==> src/rtl/systolic_pkg.sv <==
// Shared types for the systolic PE row drain path.
//   ACC_W / DATA_W : accumulator and requantized output widths
//   acc_t / data_t : signed lane value types
//   drain_state_e  : drain controller states
package systolic_pkg;

    localparam int unsigned ACC_W  = 16;
    localparam int unsigned DATA_W = 8;

    typedef logic signed [ACC_W-1:0]  acc_t;
    typedef logic signed [DATA_W-1:0] data_t;

    typedef enum logic {
        IDLE  = 1'b0,
        DRAIN = 1'b1
    } drain_state_e;

endpackage : systolic_pkg

==> src/rtl/systolic_requant.sv <==
// Combinational requantizer: signed accumulator -> int8.
// Rounds half up, arithmetic-shifts right by `shift`, then saturates.
// Optional build macro SYSTOLIC_DRAIN_RELU_EN clamps negative results to 0.
// Ports:
//   acc   in  acc_t        accumulator value
//   shift in  [3:0]        right-shift amount, 0..15
//   q     out data_t       requantized result
module systolic_requant
    import systolic_pkg::*;
(
    input  acc_t        acc,
    input  logic [3:0]  shift,
    output data_t       q
);

    // One extra bit so 0x7FFF plus the rounding increment cannot wrap.
    localparam int unsigned EXT_W     = ACC_W + 1;
    localparam int          SAT_MAX_I = (1 << (DATA_W - 1)) - 1;
    localparam int          SAT_MIN_I = -(1 << (DATA_W - 1));
    localparam logic signed [EXT_W-1:0] SAT_MAX = EXT_W'(SAT_MAX_I);
    localparam logic signed [EXT_W-1:0] SAT_MIN = EXT_W'(SAT_MIN_I);

    logic signed [EXT_W-1:0] ext;
    logic signed [EXT_W-1:0] rnd;
    logic signed [EXT_W-1:0] sum;
    logic signed [EXT_W-1:0] shifted;
    data_t                   sat;

    // Round, shift, saturate.
    always_comb begin
        ext = {acc[ACC_W-1], acc};
        rnd = '0;
        if (shift != 4'd0) begin
            rnd = EXT_W'(1) << (shift - 4'd1);
        end
        sum     = ext + rnd;
        shifted = sum >>> shift;

        if (shifted > SAT_MAX) begin
            sat = DATA_W'(SAT_MAX_I);
        end else if (shifted < SAT_MIN) begin
            sat = DATA_W'(SAT_MIN_I);
        end else begin
            sat = shifted[DATA_W-1:0];
        end
    end

`ifdef SYSTOLIC_DRAIN_RELU_EN
    // Negative results clamp to zero.
    always_comb begin
        q = sat;
        if (sat[DATA_W-1]) begin
            q = '0;
        end
    end
`else
    always_comb begin
        q = sat;
    end
`endif

endmodule : systolic_requant

==> src/rtl/systolic_drain.sv <==
// Drain stage of the systolic PE row. Snapshots N_LANES accumulators on a
// capture pulse, requantizes each to int8 and streams them out one lane per
// valid/ready transfer, so the PEs can start the next tile immediately.
// Build macro: SYSTOLIC_DRAIN_RELU_EN (negative outputs clamp to 0).
// Ports:
//   clk, rst_n  clock, asynchronous active-low reset
//   acc_in      packed accumulators, lane i at [i*ACC_W +: ACC_W]
//   capture     snapshot request pulse
//   shift_amt   right-shift amount, sampled at capture
//   out_data    requantized value of lane out_lane
//   out_lane    lane index currently presented
//   out_valid   out_data/out_lane valid
//   out_ready   downstream accepts
//   busy        snapshot held or draining
//   done        pulse after the last lane is accepted
//   overrun     pulse one cycle after a capture dropped during drain
module systolic_drain #(
    parameter int unsigned N_LANES = 4,
    parameter int unsigned ACC_W   = 16,
    parameter int unsigned DATA_W  = 8
) (
    input  logic                        clk,
    input  logic                        rst_n,
    input  logic [N_LANES*ACC_W-1:0]    acc_in,
    input  logic                        capture,
    input  logic [3:0]                  shift_amt,
    output logic [DATA_W-1:0]           out_data,
    output logic [$clog2(N_LANES)-1:0]  out_lane,
    output logic                        out_valid,
    input  logic                        out_ready,
    output logic                        busy,
    output logic                        done,
    output logic                        overrun
);

    localparam int unsigned LANE_W = $clog2(N_LANES);
    localparam logic [LANE_W-1:0] LAST_LANE = LANE_W'(N_LANES - 1);

    systolic_pkg::drain_state_e state, state_nxt;

    systolic_pkg::acc_t snap_q [N_LANES];
    logic [3:0]         shift_q;

    logic               accept;
    logic [LANE_W-1:0]  lane_nxt;

    systolic_pkg::acc_t  req_acc;
    logic [3:0]          req_shift;
    systolic_pkg::data_t req_data;

    logic                snap_load;
    logic                valid_d;
    logic                busy_d;
    logic                done_d;
    logic                overrun_d;
    logic [LANE_W-1:0]   lane_d;
    logic [DATA_W-1:0]   data_d;

    assign accept   = out_valid && out_ready;
    assign lane_nxt = out_lane + LANE_W'(1);

    // At capture the first lane is requantized straight from acc_in so it is
    // presented the following cycle; afterwards the snapshot feeds the next lane.
    always_comb begin
        if (state == systolic_pkg::IDLE) begin
            req_acc   = acc_in[ACC_W-1:0];
            req_shift = shift_amt;
        end else begin
            req_acc   = snap_q[lane_nxt];
            req_shift = shift_q;
        end
    end

    systolic_requant u_requant (
        .acc   (req_acc),
        .shift (req_shift),
        .q     (req_data)
    );

    // State register.
    always_ff @(posedge clk or negedge rst_n) begin
        if (!rst_n) begin
            state <= systolic_pkg::IDLE;
        end else begin
            state <= state_nxt;
        end
    end

    // Next-state logic.
    always_comb begin
        state_nxt = state;
        case (state)
            systolic_pkg::IDLE: begin
                if (capture) begin
                    state_nxt = systolic_pkg::DRAIN;
                end
            end
            systolic_pkg::DRAIN: begin
                if (accept && (out_lane == LAST_LANE)) begin
                    state_nxt = systolic_pkg::IDLE;
                end
            end
            default: state_nxt = systolic_pkg::IDLE;
        endcase
    end

    // Output logic: next values of the registered outputs.
    always_comb begin
        snap_load = 1'b0;
        valid_d   = out_valid;
        busy_d    = busy;
        done_d    = 1'b0;
        overrun_d = 1'b0;
        lane_d    = out_lane;
        data_d    = out_data;
        case (state)
            systolic_pkg::IDLE: begin
                if (capture) begin
                    snap_load = 1'b1;
                    valid_d   = 1'b1;
                    busy_d    = 1'b1;
                    lane_d    = '0;
                    data_d    = req_data;
                end
            end
            systolic_pkg::DRAIN: begin
                // Captures during a drain are dropped, including in the final cycle.
                overrun_d = capture;
                if (accept) begin
                    if (out_lane == LAST_LANE) begin
                        valid_d = 1'b0;
                        busy_d  = 1'b0;
                        done_d  = 1'b1;
                        lane_d  = '0;
                        data_d  = '0;
                    end else begin
                        lane_d  = lane_nxt;
                        data_d  = req_data;
                    end
                end
            end
            default: begin
                valid_d = 1'b0;
                busy_d  = 1'b0;
            end
        endcase
    end

    // Registered outputs.
    always_ff @(posedge clk or negedge rst_n) begin
        if (!rst_n) begin
            out_valid <= 1'b0;
            busy      <= 1'b0;
            done      <= 1'b0;
            overrun   <= 1'b0;
            out_lane  <= '0;
            out_data  <= '0;
        end else begin
            out_valid <= valid_d;
            busy      <= busy_d;
            done      <= done_d;
            overrun   <= overrun_d;
            out_lane  <= lane_d;
            out_data  <= data_d;
        end
    end

    // Snapshot buffer and shift amount, written only at capture from IDLE.
    always_ff @(posedge clk or negedge rst_n) begin
        if (!rst_n) begin
            for (int i = 0; i < int'(N_LANES); i++) begin
                snap_q[i] <= '0;
            end
            shift_q <= '0;
        end else if (snap_load) begin
            for (int i = 0; i < int'(N_LANES); i++) begin
                snap_q[i] <= acc_in[i*ACC_W +: ACC_W];
            end
            shift_q <= shift_amt;
        end
    end

endmodule : systolic_drain

==> config.mk <==
export PLATFORM = asap7
export DESIGN_NAME = systolic_drain
export DESIGN_NICKNAME = d
export VERILOG_FILES = /design/src/rtl/systolic_pkg.sv /design/src/rtl/systolic_requant.sv /design/src/rtl/systolic_drain.sv
export SDC_FILE = /design/constraint.sdc
export NUM_CORES = 1
export LEC_CHECK = 0
export BUFFER_PORTS_ARGS = -buffer_cell BUFx2_ASAP7_75t_R
export CORE_MARGIN = 2
export CORE_UTILIZATION = 25
export CORNER = TC
export CTS_CLUSTER_SIZE = 16
export DETAILED_ROUTE_END_ITERATION = 8
export GPL_TIMING_DRIVEN = 0
export MAX_ROUTING_LAYER = M5
export SETUP_SLACK_MARGIN = 2.0
export SLEW_MARGIN = 10
export SYNTH_ARGS = -nofsm -noshare
export SYNTH_HDL_FRONTEND = slang
export SYNTH_SLANG_ARGS = --single-unit
==> constraint.sdc <==
# times in ps, capacitances in fF
create_clock -name clk -period 800 [get_ports clk]
set_input_delay 120 -clock clk [delete_from_list [all_inputs] [get_ports clk]]
set_output_delay 120 -clock clk [all_outputs]
set_load 1 [all_outputs]
# ---- Word-level counts from Yosys, hierarchy flattened
# Index checks and enable logic that the tools add are counted.
# Widths: inputs -> output; s select.
dict set report totals {
  elab_cells 58
  register_bits 82
}
dict set report classes {
  n_addsub 3
  n_lt_le_gt_ge 3
  n_reduce_logical 5
  muxes 28
  n_shift 2
  n_bitwise 2
  n_eq_ne 4
}
# op count
set ops {}
lappend ops {{$mux 16} 3}
lappend ops {{$mux 8} 5}
lappend ops {{$bmux 16 s2} 1}
lappend ops {{$add 16x17->17} 1}
lappend ops {{$gt 17x8->1 const B} 1}
lappend ops {{$lt 17x8->1 const B} 1}
lappend ops {{$mux 17} 1}
lappend ops {{$shl 1x4->17 const A} 1}
lappend ops {{$sshr 17x4->17} 1}
lappend ops {{$pmux 8 s2} 1}
lappend ops {{$mux 1} 10}
lappend ops {{$mux 2} 3}
lappend ops {{$mux 4} 1}
lappend ops {{$ne 2x1->1 const B} 2}
lappend ops {{$pmux 1 s2} 2}
lappend ops {{$pmux 2 s2} 1}
lappend ops {{$reduce_bool 4->1} 1}
lappend ops {{$sub 4x1->4 const B} 1}
lappend ops {{$ge 3x3->1 const B} 1}
lappend ops {{$not 2->3} 1}
lappend ops {{$reduce_and 3->1} 1}
lappend ops {{$add 2x1->2 const B} 1}
lappend ops {{$eq 2x2->1 const B} 1}
lappend ops {{$logic_and 1x1->1} 2}
lappend ops {{3 further kinds} 3}

# ---- Logic depth before layout (Yosys ltp)
# Gate-level depths: netlist (run 1).
dict set report logic_depth {
  depth_word 14
  depth_mapped 20
  mapped_depth_nobuf 17
}

# ---- Hierarchy
# Synthesis (run 1) repeated with hierarchy kept, for this count alone.
dict set report unflattened {
  cells_unflattened 849
  area_unflattened_um2 106.944
}
# module cells_each seq_area_each_um2 area_each_um2 instances
set modules_own_cells {}
lappend modules_own_cells {systolic_drain 421 31.085 60.667 1}
lappend modules_own_cells {systolic_requant 428 0.000 46.277 1}

# ---- Worst setup path before layout (run 1)
# No wires, ideal clock.
dict set report synth_timing {
  path_kind {input port to flip-flop}
  from {input port shift_amt[3]}
  to {register out_data[1]}
  setup_slack_ps 146.5
  t_required_ps 771.5
  cell_stages 19
  path_buffers 2
  arrival_time_ps 624.9
  path_cell_list {NAND2x1 OA21x2 BUFx3 AND4x1 AND2x2 FAx1 INVx1 MAJx2 MAJx2 AO31x2 AO221x1 XNOR2x2 AO22x1 OR3x1 OA211x2 OA221x2 AO21x1 BUFx6f AOI22x1}
}
dict set report synth_between {
  elab_chain_cells 12
  word_cells_on_any_way 15
}
# item line
set synth_lines {}
lappend synth_lines {{start: declaration} systolic_drain.sv:26} ;# input logic [3:0] shift_amt,
lappend synth_lines {{$mux 4 *} systolic_drain.sv:65} ;# if (state == systolic_pkg::IDLE) begin
lappend synth_lines {{$sub 4x1->4} systolic_requant.sv:34} ;# rnd = EXT_W'(1) << (shift - 4'd1);
lappend synth_lines {{$shl 1x4->17} systolic_requant.sv:34}
lappend synth_lines {{$mux 17} systolic_requant.sv:33} ;# if (shift != 4'd0) begin
lappend synth_lines {{$add 16x17->17} systolic_requant.sv:36} ;# sum = ext + rnd;
lappend synth_lines {{$sshr 17x4->17 *} systolic_requant.sv:37} ;# shifted = sum >>> shift;
lappend synth_lines {{$lt 17x8->1} systolic_requant.sv:41} ;# end else if (shifted < SAT_MIN) begin
lappend synth_lines {{$mux 8} systolic_requant.sv:41}
lappend synth_lines {{$mux 8 *} systolic_requant.sv:39} ;# if (shifted > SAT_MAX) begin
lappend synth_lines {{$mux 8} systolic_drain.sv:130} ;# if (out_lane == LAST_LANE) begin
lappend synth_lines {{$mux 8} systolic_drain.sv:129} ;# if (accept) begin
lappend synth_lines {{$pmux 8 s2 *} systolic_drain.sv:116} ;# case (state)
lappend synth_lines {{end signal: assignment} systolic_drain.sv:164} ;# out_data <= data_d;
lappend synth_lines {{end: declaration} systolic_drain.sv:27} ;# output logic [DATA_W-1:0] out_data,
# Every way passes the cells marked *; elsewhere a longest branch is shown, timed or not. The select of a mux whose other input is x is not followed.
# A chain may end at the register's enable or synchronous reset.

# ---- Worst setup path in the final report (run 1)
dict set report layout_timing {
  from {register out_lane[1]}
  to {register out_data[6]}
}
dict set report layout_between {
  elab_chain_cells 14
  word_cells_on_any_way 17
}
# item line
set layout_lines {}
lappend layout_lines {{start: declaration} systolic_drain.sv:28} ;# output logic [$clog2(N_LANES)-1:0] out_lane,
lappend layout_lines {{start signal: assignment} systolic_drain.sv:163} ;# out_lane <= lane_d;
lappend layout_lines {{$add 2x1->2} systolic_drain.sv:60} ;# assign lane_nxt = out_lane + LANE_W'(1);
lappend layout_lines {{$not 2->3 (not written as such)} systolic_drain.sv:69} ;# req_acc = snap_q[lane_nxt];
lappend layout_lines {{$bmux 16 s2} systolic_drain.sv:69}
lappend layout_lines {{$mux 16 (not written as such) (2 in series)} systolic_drain.sv:69}
lappend layout_lines {{$mux 16} systolic_drain.sv:65}
lappend layout_lines {{$add 16x17->17} systolic_requant.sv:36}
lappend layout_lines {{$sshr 17x4->17} systolic_requant.sv:37}
lappend layout_lines {{$lt 17x8->1} systolic_requant.sv:41}
lappend layout_lines {{$mux 8} systolic_requant.sv:41}
lappend layout_lines {{$mux 8} systolic_requant.sv:39}
lappend layout_lines {{$mux 8} systolic_drain.sv:130}
lappend layout_lines {{$mux 8} systolic_drain.sv:129}
lappend layout_lines {{$pmux 8 s2 *} systolic_drain.sv:116}
# Marked as above.

==> results of run 1 <==
## cell usage after synthesis (5+ instances only)
| library cell | instances |
|---|---|
| OA21x2 | 29 |
| AOI22x1 | 8 |
| NOR2x1 | 78 |
| AOI211x1 | 6 |
| NAND3x1 | 5 |
| OR2x2 | 32 |
| AND3x1 | 41 |
| AND4x1 | 10 |
| AND2x2 | 49 |
| DFFASRHQNx1 | 82 |
| BUFx2 | 46 |
| OA211x2 | 33 |
| NAND2x1 | 42 |
| OA31x2 | 5 |
| OR4x1 | 16 |
| AO32x1 | 6 |
| OAI21x1 | 11 |
| OR3x1 | 14 |
| AO21x1 | 115 |
| INVx1 | 45 |
| AO31x2 | 5 |
| XOR2x2 | 8 |
| NOR3x1 | 7 |
| AOI21x1 | 10 |
| XNOR2x2 | 11 |
## worst paths after layout
path / to / startpoint / cells past startpoint
worst max register to register: out_data[6] / out_lane[1] / 19
worst min-delay path: out_data[7] / rst_n / 1
max in group asynchronous: snap_q[16] / rst_n / 3
min in group clk: out_data[7] / out_data[7] / 1
worst max-delay path: out_data[6] / out_lane[1] / 19
worst min register to register: out_data[7] / out_data[7] / 1
## kinds of logic after synthesis
kind of cell	Yosys count
adders and majority gates	4
DFF	82
AOI/OAI and AO/OA	262
xor gates and xnor gates	19
other	1
buffers and inverters	101
and+or+nand+nor	301
## per-stage QoR
stage	hold slack (ps)	total power, W
final	39.5	0.00134
after global routing	36.0	0.00139
after global placement	57.9	0.00125
after floorplan	55.4	0.00112
after detailed placement	58.7	0.00125
after CTS	37.7	0.00134
## registers in the layout, summed over array words and instances (netlist names)
register	count
overrun	1
out_lane	2
out_data	8
busy	1
shift_q	4
state	1
snap_q	64
done	1
## layer usage
layer | GRT usage [%] | part of all wire, %
M6 | - | 0
M5 | 1.03 | 1.9
M7 | - | 0
M4 | 1.93 | 9.3
M3 | 10.7 | 48
M2 | 12.6 | 41
## power breakdown
part	total (W)	internal, W	switching [W]
logic	0.00101	0.000489	0.000520
registers	0.000243	0.000203	0.0000398
clock network	0.0000842	0.0000346	0.0000496
total	0.00134	0.000727	0.000609
## layout by cell type, fill, tap and decap left out, types with 8 or more instances in the layout
cell type    instances
AND4x1              10
TIEHIx1             82
BUFx2              130
OR3x1               14
XNOR2x2             11
INVx1               45
XOR2x2               8
AO21x1             115
OA21x2              29
NAND2x1             42
OAI21x1             11
OR4x1               16
AND2x2              49
OR2x2               32
OA211x2             33
AOI21x1             10
AOI22x1              8
NOR2x1              78
AND3x1              41
DFFASRHQNx1         82
BUFx4                9
## area by class of cell
| type | count | area, um^2 |
|---|---|---|
| buffer | 55 | 4.52 |
| clock buffer | 11 | 1.33 |
| clock inverter | 5 | 0.919 |
| fill | 1836 | 275 |
| inverter | 46 | 2.03 |
| multi-input combinational | 586 | 61.8 |
| sequential | 82 | 31.1 |
| tap | 146 | 4.26 |
| tie | 82 | 3.59 |
| timing repair buffer | 87 | 6.97 |
==> qor.txt, run 1 <==
syn_area_per_cell: 0.129 um^2
Worst Hold Class: in -> async
CP max FO: 10
Die Width: 24.0 um
min Tclk post-route: 680 ps
routed length per instance: 2.42 um
Detail Route Antenna Nets: 0
cell family with most CP delay: compound AO/OA/AOI/OAI gates
measured slew at the worst slew-check pin: 103 ps
drt first pass iters: 4
synthesized area: 99.5 um^2
Setup violations, final: 0
CP max-delay cell: DFFASRHQNx1
std cell rows: 73
Max-cap violations: 0
dpl cells: 1084
Final Cell Area: 117 um^2
Lkg Pwr: 81.7 nW
Worst EP arrival: 729 ps
RSZ-0062 raised after global routing: no
Peak VDD IR: 2.46 mV
M3 routed WL: 1.27 mm
DP HPWL: 2.16 mm
routed wire length: 2.66 mm
CP Buf/Inv Count: 4
die area: 574 um^2
Compound-Gate Fraction of Synth Area: 30.5%
Synth async-reset ratio: 100%
PnR worst setup slack: 120 ps
simple-gate area share of the yosys netlist: 28.0%
Slew HR: 67.9%
largest family of logic cells by synthesized area: compound AO/OA/AOI/OAI gates
count of state elements after synthesis: 82
Critical Setup Path Class: reg -> reg
Max Clk Rate: 1470 MHz
fin util: 29.8%
Slew Viols, Final: 0
Vias/cell: 7.20
worst skew pair latency: 69 ps
PwrDens: 11500 mW/mm^2
routed via count: 7918
Hold Vio Cnt, Final: 0
clk buf depth: 2
Tcrit/Tclk final: 85.0%
fin cells: 1100
Top FF cell, synth: DFFASRHQNx1
largest area contributor in the netlist: DFFASRHQNx1
CTS Root Cell: BUFx4
Startpoint Class: flop
post-synthesis adder-cell area fraction: 0.601%
total core area: 392 um^2
Ports: 86
synth unique cells: 47
port bufs: 85
Post-DP Area: 114 um^2
R2R setup slack: 120 ps
CP required: 849 ps
number of remaining DRC errors: 0
CP cell instances: INVx1 -> BUFx2 -> AO21x1 -> AOI221x1 -> AND2x2 -> FAx1 -> INVx1 -> MAJx2 -> MAJx2 -> AO221x1 -> AO21x1 -> XNOR2x2 -> OA21x2 -> AO222x2 -> OA22x2 -> AO22x1 -> OA31x2 -> BUFx2 -> AOI22x1
Clock Sink Count: 82
M4 wire length: 247 um
number of global-route vias before repair: 7087
Setup WS pre-CTS: 83.6 ps
xor/xnor cell area share of the yosys netlist: 3.06%
Initial DRC Count: 207
CP endpoint kind: flop
sequential share of the synthesized area: 31.2%
Cells after Synth: 770
post-cts resize count: 0
GRT Total Usage: 7.05%
top cells by area, synth: DFFASRHQNx1 (31%), AO21x1 (10%), NOR2x1 (6.9%)
Yosys warning total: 1
CTS clk-pin slew, worst paths: 31 ps
first-pass GRT wire length: 3.99 mm
status: completed
hold buffers post-CTS: 0
largest net degree at the start of global routing: 41
# nets final: 1022
Layout Skew: 4.75 ps
Ant. Diodes: 0
critical path's largest stage delay: 88 ps
area share of the largest cell type after synthesis: 31.2%
CTS H-tree depth: 3
Initial Util: 25.4%
TritonCTS clock tree: built
layout cell share with drive strength beyond 1: 37.1%
# Post-CTS Setup Buffers: 0
Die Y: 24.0 um
setup TNS: 0 ps
M2 WL: 1.09 mm
GRT overflow: 0
GP Congestion: 0.638
area grow syn2layout: 17.1%
total CTS buffers: 9
Note: power is estimated with default switching activity, not from simulation.
==> run 2, diff against run 1 <==
- ABC_AREA: default -> 1
- clock period: 800 -> 640 ps (I/O delays scaled with it)
==> run 2 against run 1 <==
First-iteration DRC count is 39% lower. Non-clock buffer count is 1 higher. Critical path depth is 4 higher. Sequential share of layout area is 2.3 points lower. Worst setup slack worse by 92 ps. Routed wire length is 1.4% higher. Register-to-register slack worse by 92 ps. Critical path type unchanged.
==> qor.txt, run 2 <==
Yosys warning total: 1
GRT Total Usage: 7.00%
Setup violations, final: 0
TritonCTS clock tree: built
Tcrit/Tclk final: 95.6%
Ant. Diodes: 0
count of state elements after synthesis: 82
Critical Setup Path Class: reg -> reg
layout cell share with drive strength beyond 1: 22.8%
total core area: 424 um^2
Critical path destination: out_data[6]
Ports: 86
DP HPWL: 2.28 mm
Hold Vio Cnt, Final: 0
Slew Viols, Final: 0
Detail Route Antenna Nets: 0
clk buf depth: 2
Worst Setup SP: out_lane[0]
Initial DRC Count: 126
CTS H-tree depth: 3
CTS clk-pin slew, worst paths: 27 ps
commonest non-fill, non-tap cell in the layout: NOR2x1
Top Registers: snap_q x64, out_data x8, shift_q x4
Slew HR: 70.4%
Post-synth top cells: NOR2x1 (188), OAI21x1 (106), NAND2x1 (101)
Cells after Synth: 891
CP max-delay cell: DFFASRHQNx1
synth unique cells: 36
top cells by area, synth: DFFASRHQNx1 (29%), NOR2x1 (15%), OAI21x1 (11%)
Clock Sink Count: 82
CTS Root Cell: BUFx4
total CTS buffers: 9
worst skew pair latency: 70 ps
area grow syn2layout: 18.4%
Final Cell Area: 128 um^2
WHS: 17.8 ps
number of global-route vias before repair: 7443
Post-DP Area: 123 um^2
number of remaining DRC errors: 0
CP required: 692 ps
port bufs: 85
R2R setup slack: 28 ps
critical path's largest stage delay: 76 ps
Worst Hold Class: in -> async
std cell rows: 76
Synth async-reset ratio: 100%
cells on worst reg2reg path: 23
die area: 613 um^2
sequential share of the synthesized area: 28.8%
reg2reg end: out_data[6]
Startpoint Class: flop
area share of the largest cell type after synthesis: 28.8%
Layout Skew: 4.82 ps
GRT overflow: 0
number of flip-flops in the largest register: 64
Vias/cell: 6.45
GP Congestion: 0.644
first-pass GRT wire length: 4.14 mm
RSZ-0062 raised after global routing: no
Reg with most FFs: snap_q
measured slew at the worst slew-check pin: 94.7 ps
CP max FO: 10
routed wire length: 2.70 mm
Setup WS pre-CTS: -41.7 ps
largest net degree at the start of global routing: 39
CP endpoint kind: flop
Crit path top cell by count: OAI21x1
routed via count: 8029
drt first pass iters: 4
Die Y: 24.8 um
largest area contributor in the netlist: DFFASRHQNx1
fin util: 30.1%
synthesized area: 108 um^2
Initial Util: 25.4%
Max-cap violations: 0
status: completed
CP cell instances: NAND2x1 -> BUFx3 -> BUFx3 -> OA21x2 -> OAI21x1 -> NOR2x1 -> FAx1 -> INVx1 -> OAI21x1 -> OAI21x1 -> AOI21x1 -> OAI21x1 -> NAND2x1 -> AOI21x1 -> OAI21x1 -> AOI21x1 -> NOR2x1 -> NAND2x1 -> OAI21x1 -> AOI21x1 -> BUFx6f -> OAI21x1 -> OAI21x1
min Tclk post-route: 612 ps
PnR worst setup slack: 27.9 ps
Top FF cell, synth: DFFASRHQNx1
most frequent cells in the layout: NOR2x1 (185), OAI21x1 (106), BUFx2 (105)
# nets final: 1161
syn_area_per_cell: 0.121 um^2
top-count cell post-synth: NOR2x1
routed length per instance: 2.17 um
RR Startpoint: out_lane[0]
Max Clk Rate: 1630 MHz
Worst EP arrival: 664 ps
Die Width: 24.8 um
-- run 2: final cells by class --
type	count	area [um^2]
Fill cell	2037	297
Tie cell	82	3.59
Clock buffer	12	1.47
Clock inverter	4	0.583
Timing Repair Buffer	105	8.84
Sequential cell	82	31.1
Tap cell	152	4.43
Multi-Input combinational cell	670	69.3
Buffer	38	3.75
Inverter	100	4.51
-- run 2: worst min-delay path by stage --
stage,from,endpoint,cells past startpoint
final,rst_n,out_data[4],1
after global routing,rst_n,out_data[7],1
after CTS,rst_n,out_data[4],1
after detailed placement,out_data[7],out_data[7],2
after global placement,out_data[7],out_data[7],2
after floorplan,out_data[7],out_data[7],2
-- run 2: cell families after synthesis --
logic type	count (synthesis)	share of synthesized area [%]
XOR/XNOR	24	3.57
flip-flops	82	28.8
AO/OA/AOI/OAI	297	29.9
other	1	0.0406
adder cells (fa/ha/maj)	1	0.189
AND/OR/NAND/NOR	348	30.2
buffers and inverters	138	7.24
-- run 2: routing by layer --
metal | part of all wire [%] | track usage (%) | routed length [um]
M2 | 38 | 11.6 | 1030
M3 | 51 | 11.2 | 1380
M4 | 7.9 | 1.91 | 214
M5 | 2.9 | 1.37 | 79
M6 | 0 | - | 0
M7 | 0 | - | 0
-- run 2: critical path: cells and delay by family (launching register included) --
kind / cells / cell delay [ps]
and+or+nand+nor: 5 / 118
AOI/OAI and AO/OA: 13 / 247
buffers and inverters: 4 / 120
adders and majority gates: 1 / 26
DFF: 1 / 76
-- run 2: through the flow --
stage / std cells / TNS [ps]
2_1_floorplan: 972 / 0
3_3_place_gp: 1209 / -267
3_5_place_dp: 1211 / -288
4_1_cts: 1229 / 0
5_1_grt: 1245 / 0
6_report: 1245 / 0
-- run 2: repair_timing --
item | in CTS | in global routing
setup endpoints to repair | 7 | 7
setup buffers | 2 | 16
pin swaps | 2 | 13
hold buffers | 0 | 0
resized for setup | 4 | 20
Power of run 2 is not shown: default switching activity piles up to over one toggle a cycle in this logic, so the estimate is an artifact.
==> run 3, diff against run 2 <==
- CELL_PAD_IN_SITES_DETAIL_PLACEMENT: default -> 0
- CELL_PAD_IN_SITES_GLOBAL_PLACEMENT: default -> 1
- PLACE_DENSITY_LB_ADDON: default -> 0.1
- SYNTH_HIERARCHICAL: default -> 1
- SYNTH_MINIMUM_KEEP_SIZE: default -> 0
==> run 3 against run 2 <==
Sequential share of layout area is 1.6 points lower. Fmax decreased by 3.7%. Die area grew 1.2%. Critical endpoint is now out_data[1]. Utilization up 1.9 points. Critical path depth up 5. Area after synthesis is 1.5% higher. Global-route usage is 0.97 points higher. Routed wire length increased by 16%. Flip-flop and latch count stayed put. Via count is 2.4% higher. Register-to-register slack got worse by 24 ps.
==> qor.txt, run 3 <==
CP endpoint kind: flop
top cells by area, synth: DFFASRHQNx1 (28%), NOR2x1 (14%), AOI21x1 (11%)
Hold Vio Cnt, Final: 0
Yosys warning total: 33
Worst Hold Class: in -> async
routed wire length: 3.13 mm
std cell rows: 76
number of flip-flops in the largest register: 64
Initial Util: 25.6%
CP required: 692 ps
worst skew pair latency: 70 ps
number of global-route vias before repair: 7605
total core area: 428 um^2
top-count cell post-synth: NOR2x1
syn_area_per_cell: 0.123 um^2
Ports: 86
Ant. Diodes: 0
TritonCTS clock tree: built
CP max-delay cell: DFFASRHQNx1
drt first pass iters: 4
Post-synth top cells: NOR2x1 (170), AOI21x1 (104), INVx1 (95)
largest area contributor in the netlist: DFFASRHQNx1
min Tclk post-route: 636 ps
Die Width: 24.9 um
Initial DRC Count: 96
Vias/cell: 6.26
Top FF cell, synth: DFFASRHQNx1
measured slew at the worst slew-check pin: 117 ps
cells on worst reg2reg path: 28
Startpoint Class: flop
Layout Skew: 5.22 ps
commonest non-fill, non-tap cell in the layout: NOR2x1
synth unique cells: 39
number of remaining DRC errors: 0
Top Registers: snap_q x64, out_data x8, shift_q x4
routed via count: 8225
layout cell share with drive strength beyond 1: 31.8%
port bufs: 84
# nets final: 1228
largest net degree at the start of global routing: 33
Cells after Synth: 887
reg2reg end: out_data[1]
status: completed
area grow syn2layout: 24.9%
Detail Route Antenna Nets: 0
GRT Total Usage: 7.96%
clk buf depth: 2
RSZ-0062 raised after global routing: yes
Reg with most FFs: snap_q
area share of the largest cell type after synthesis: 28.4%
hold buffers post-CTS: 0
Critical Setup Path Class: reg -> reg
critical path's largest stage delay: 72 ps
CTS H-tree depth: 3
Tcrit/Tclk final: 99.3%
Max-cap violations: 0
DP HPWL: 2.53 mm
most frequent cells in the layout: NOR2x1 (162), AOI21x1 (104), BUFx2 (95)
Clock Sink Count: 82
count of state elements after synthesis: 82
Max Clk Rate: 1570 MHz
CTS clk-pin slew, worst paths: 29 ps
synthesized area: 109 um^2
Die Y: 24.9 um
sequential share of the synthesized area: 28.4%
Worst EP arrival: 688 ps
R2R setup slack: 4 ps
Setup violations, final: 0
routed length per instance: 2.38 um
first-pass GRT wire length: 4.62 mm
dpl cells: 1206
GP Congestion: 0.594
Slew HR: 63.6%
total CTS buffers: 9
die area: 621 um^2
fin cells: 1313
CTS Root Cell: BUFx4
Slew Viols, Final: 0
RR Startpoint: state
CP max FO: 7
GRT overflow: 0
Synth async-reset ratio: 100%
[run 3: final cells by class]
class,instances,area (um^2)
Fill cell,2272,291
Clock inverter,5,0.452
Tie cell,82,3.59
Tap cell,152,4.43
Inverter,108,5.35
Sequential cell,82,31.1
Multi-Input combinational cell,653,69.7
Timing Repair Buffer,176,15.2
Clock buffer,11,1.20
Buffer,44,5.67
[run 3: worst max path at each step]
stage / from / endpoint / slack [ps]
detailed placement: state / out_data[1] / -74
CTS: out_lane[0] / out_data[1] / -5
global placement: state / out_data[1] / -77
floorplan: state / out_data[0] / 4
global route: state / out_data[3] / -23
finish: state / out_data[1] / 4
[run 3: cells by family after synthesis]
group	synth area share, %
buffers and inverters	9.16
other	0.0400
AO/OA/AOI/OAI	29.9
flip-flops	28.4
AND/OR/NAND/NOR	30.6
XOR/XNOR	1.92
[run 3: critical path, delay by kind of cell, from the launching register on]
kind,cells,cell delay (ps)
compound gates,11,212
simple gates,10,176
buf+inv,7,145
flops,1,72
[run 3: metal layers]
metal  vias to the layer above  wire, um  GRT usage, %
M5                           0        87          1.45
M4                          57       160          1.79
M1                        3318         -             -
M3                         220      1560          12.6
M2                        4630      1320          13.8
M6                           0         0             -
M7                           -         0             -
[run 3: per-stage QoR]
| step | hold slack (ps) | TNS (ps) | cell area (um^2) | setup WS (ps) | util (%) |
|---|---|---|---|---|---|
| global placement | 65.6 | -524 | 124 | -76.6 | 29.0 |
| CTS | 29.1 | -23.5 | 132 | -4.75 | 30.9 |
| global route | 24.8 | -150 | 137 | -23.0 | 31.9 |
| finish | 30.5 | 0 | 137 | 4.19 | 31.9 |
| floorplan | 61.6 | 0 | 113 | 4.13 | - |
| detailed placement | 65.7 | -508 | 124 | -73.8 | 29.1 |
[run 3: what timing repair did]
item	CTS	global route
gates cloned	2	1
pin swaps	56	49
endpoints found under the hold margin	0	0
setup endpoints to repair	7	7
gates resized for setup	43	22
setup buffers	48	41
Power of run 3 is left out for the same reason.
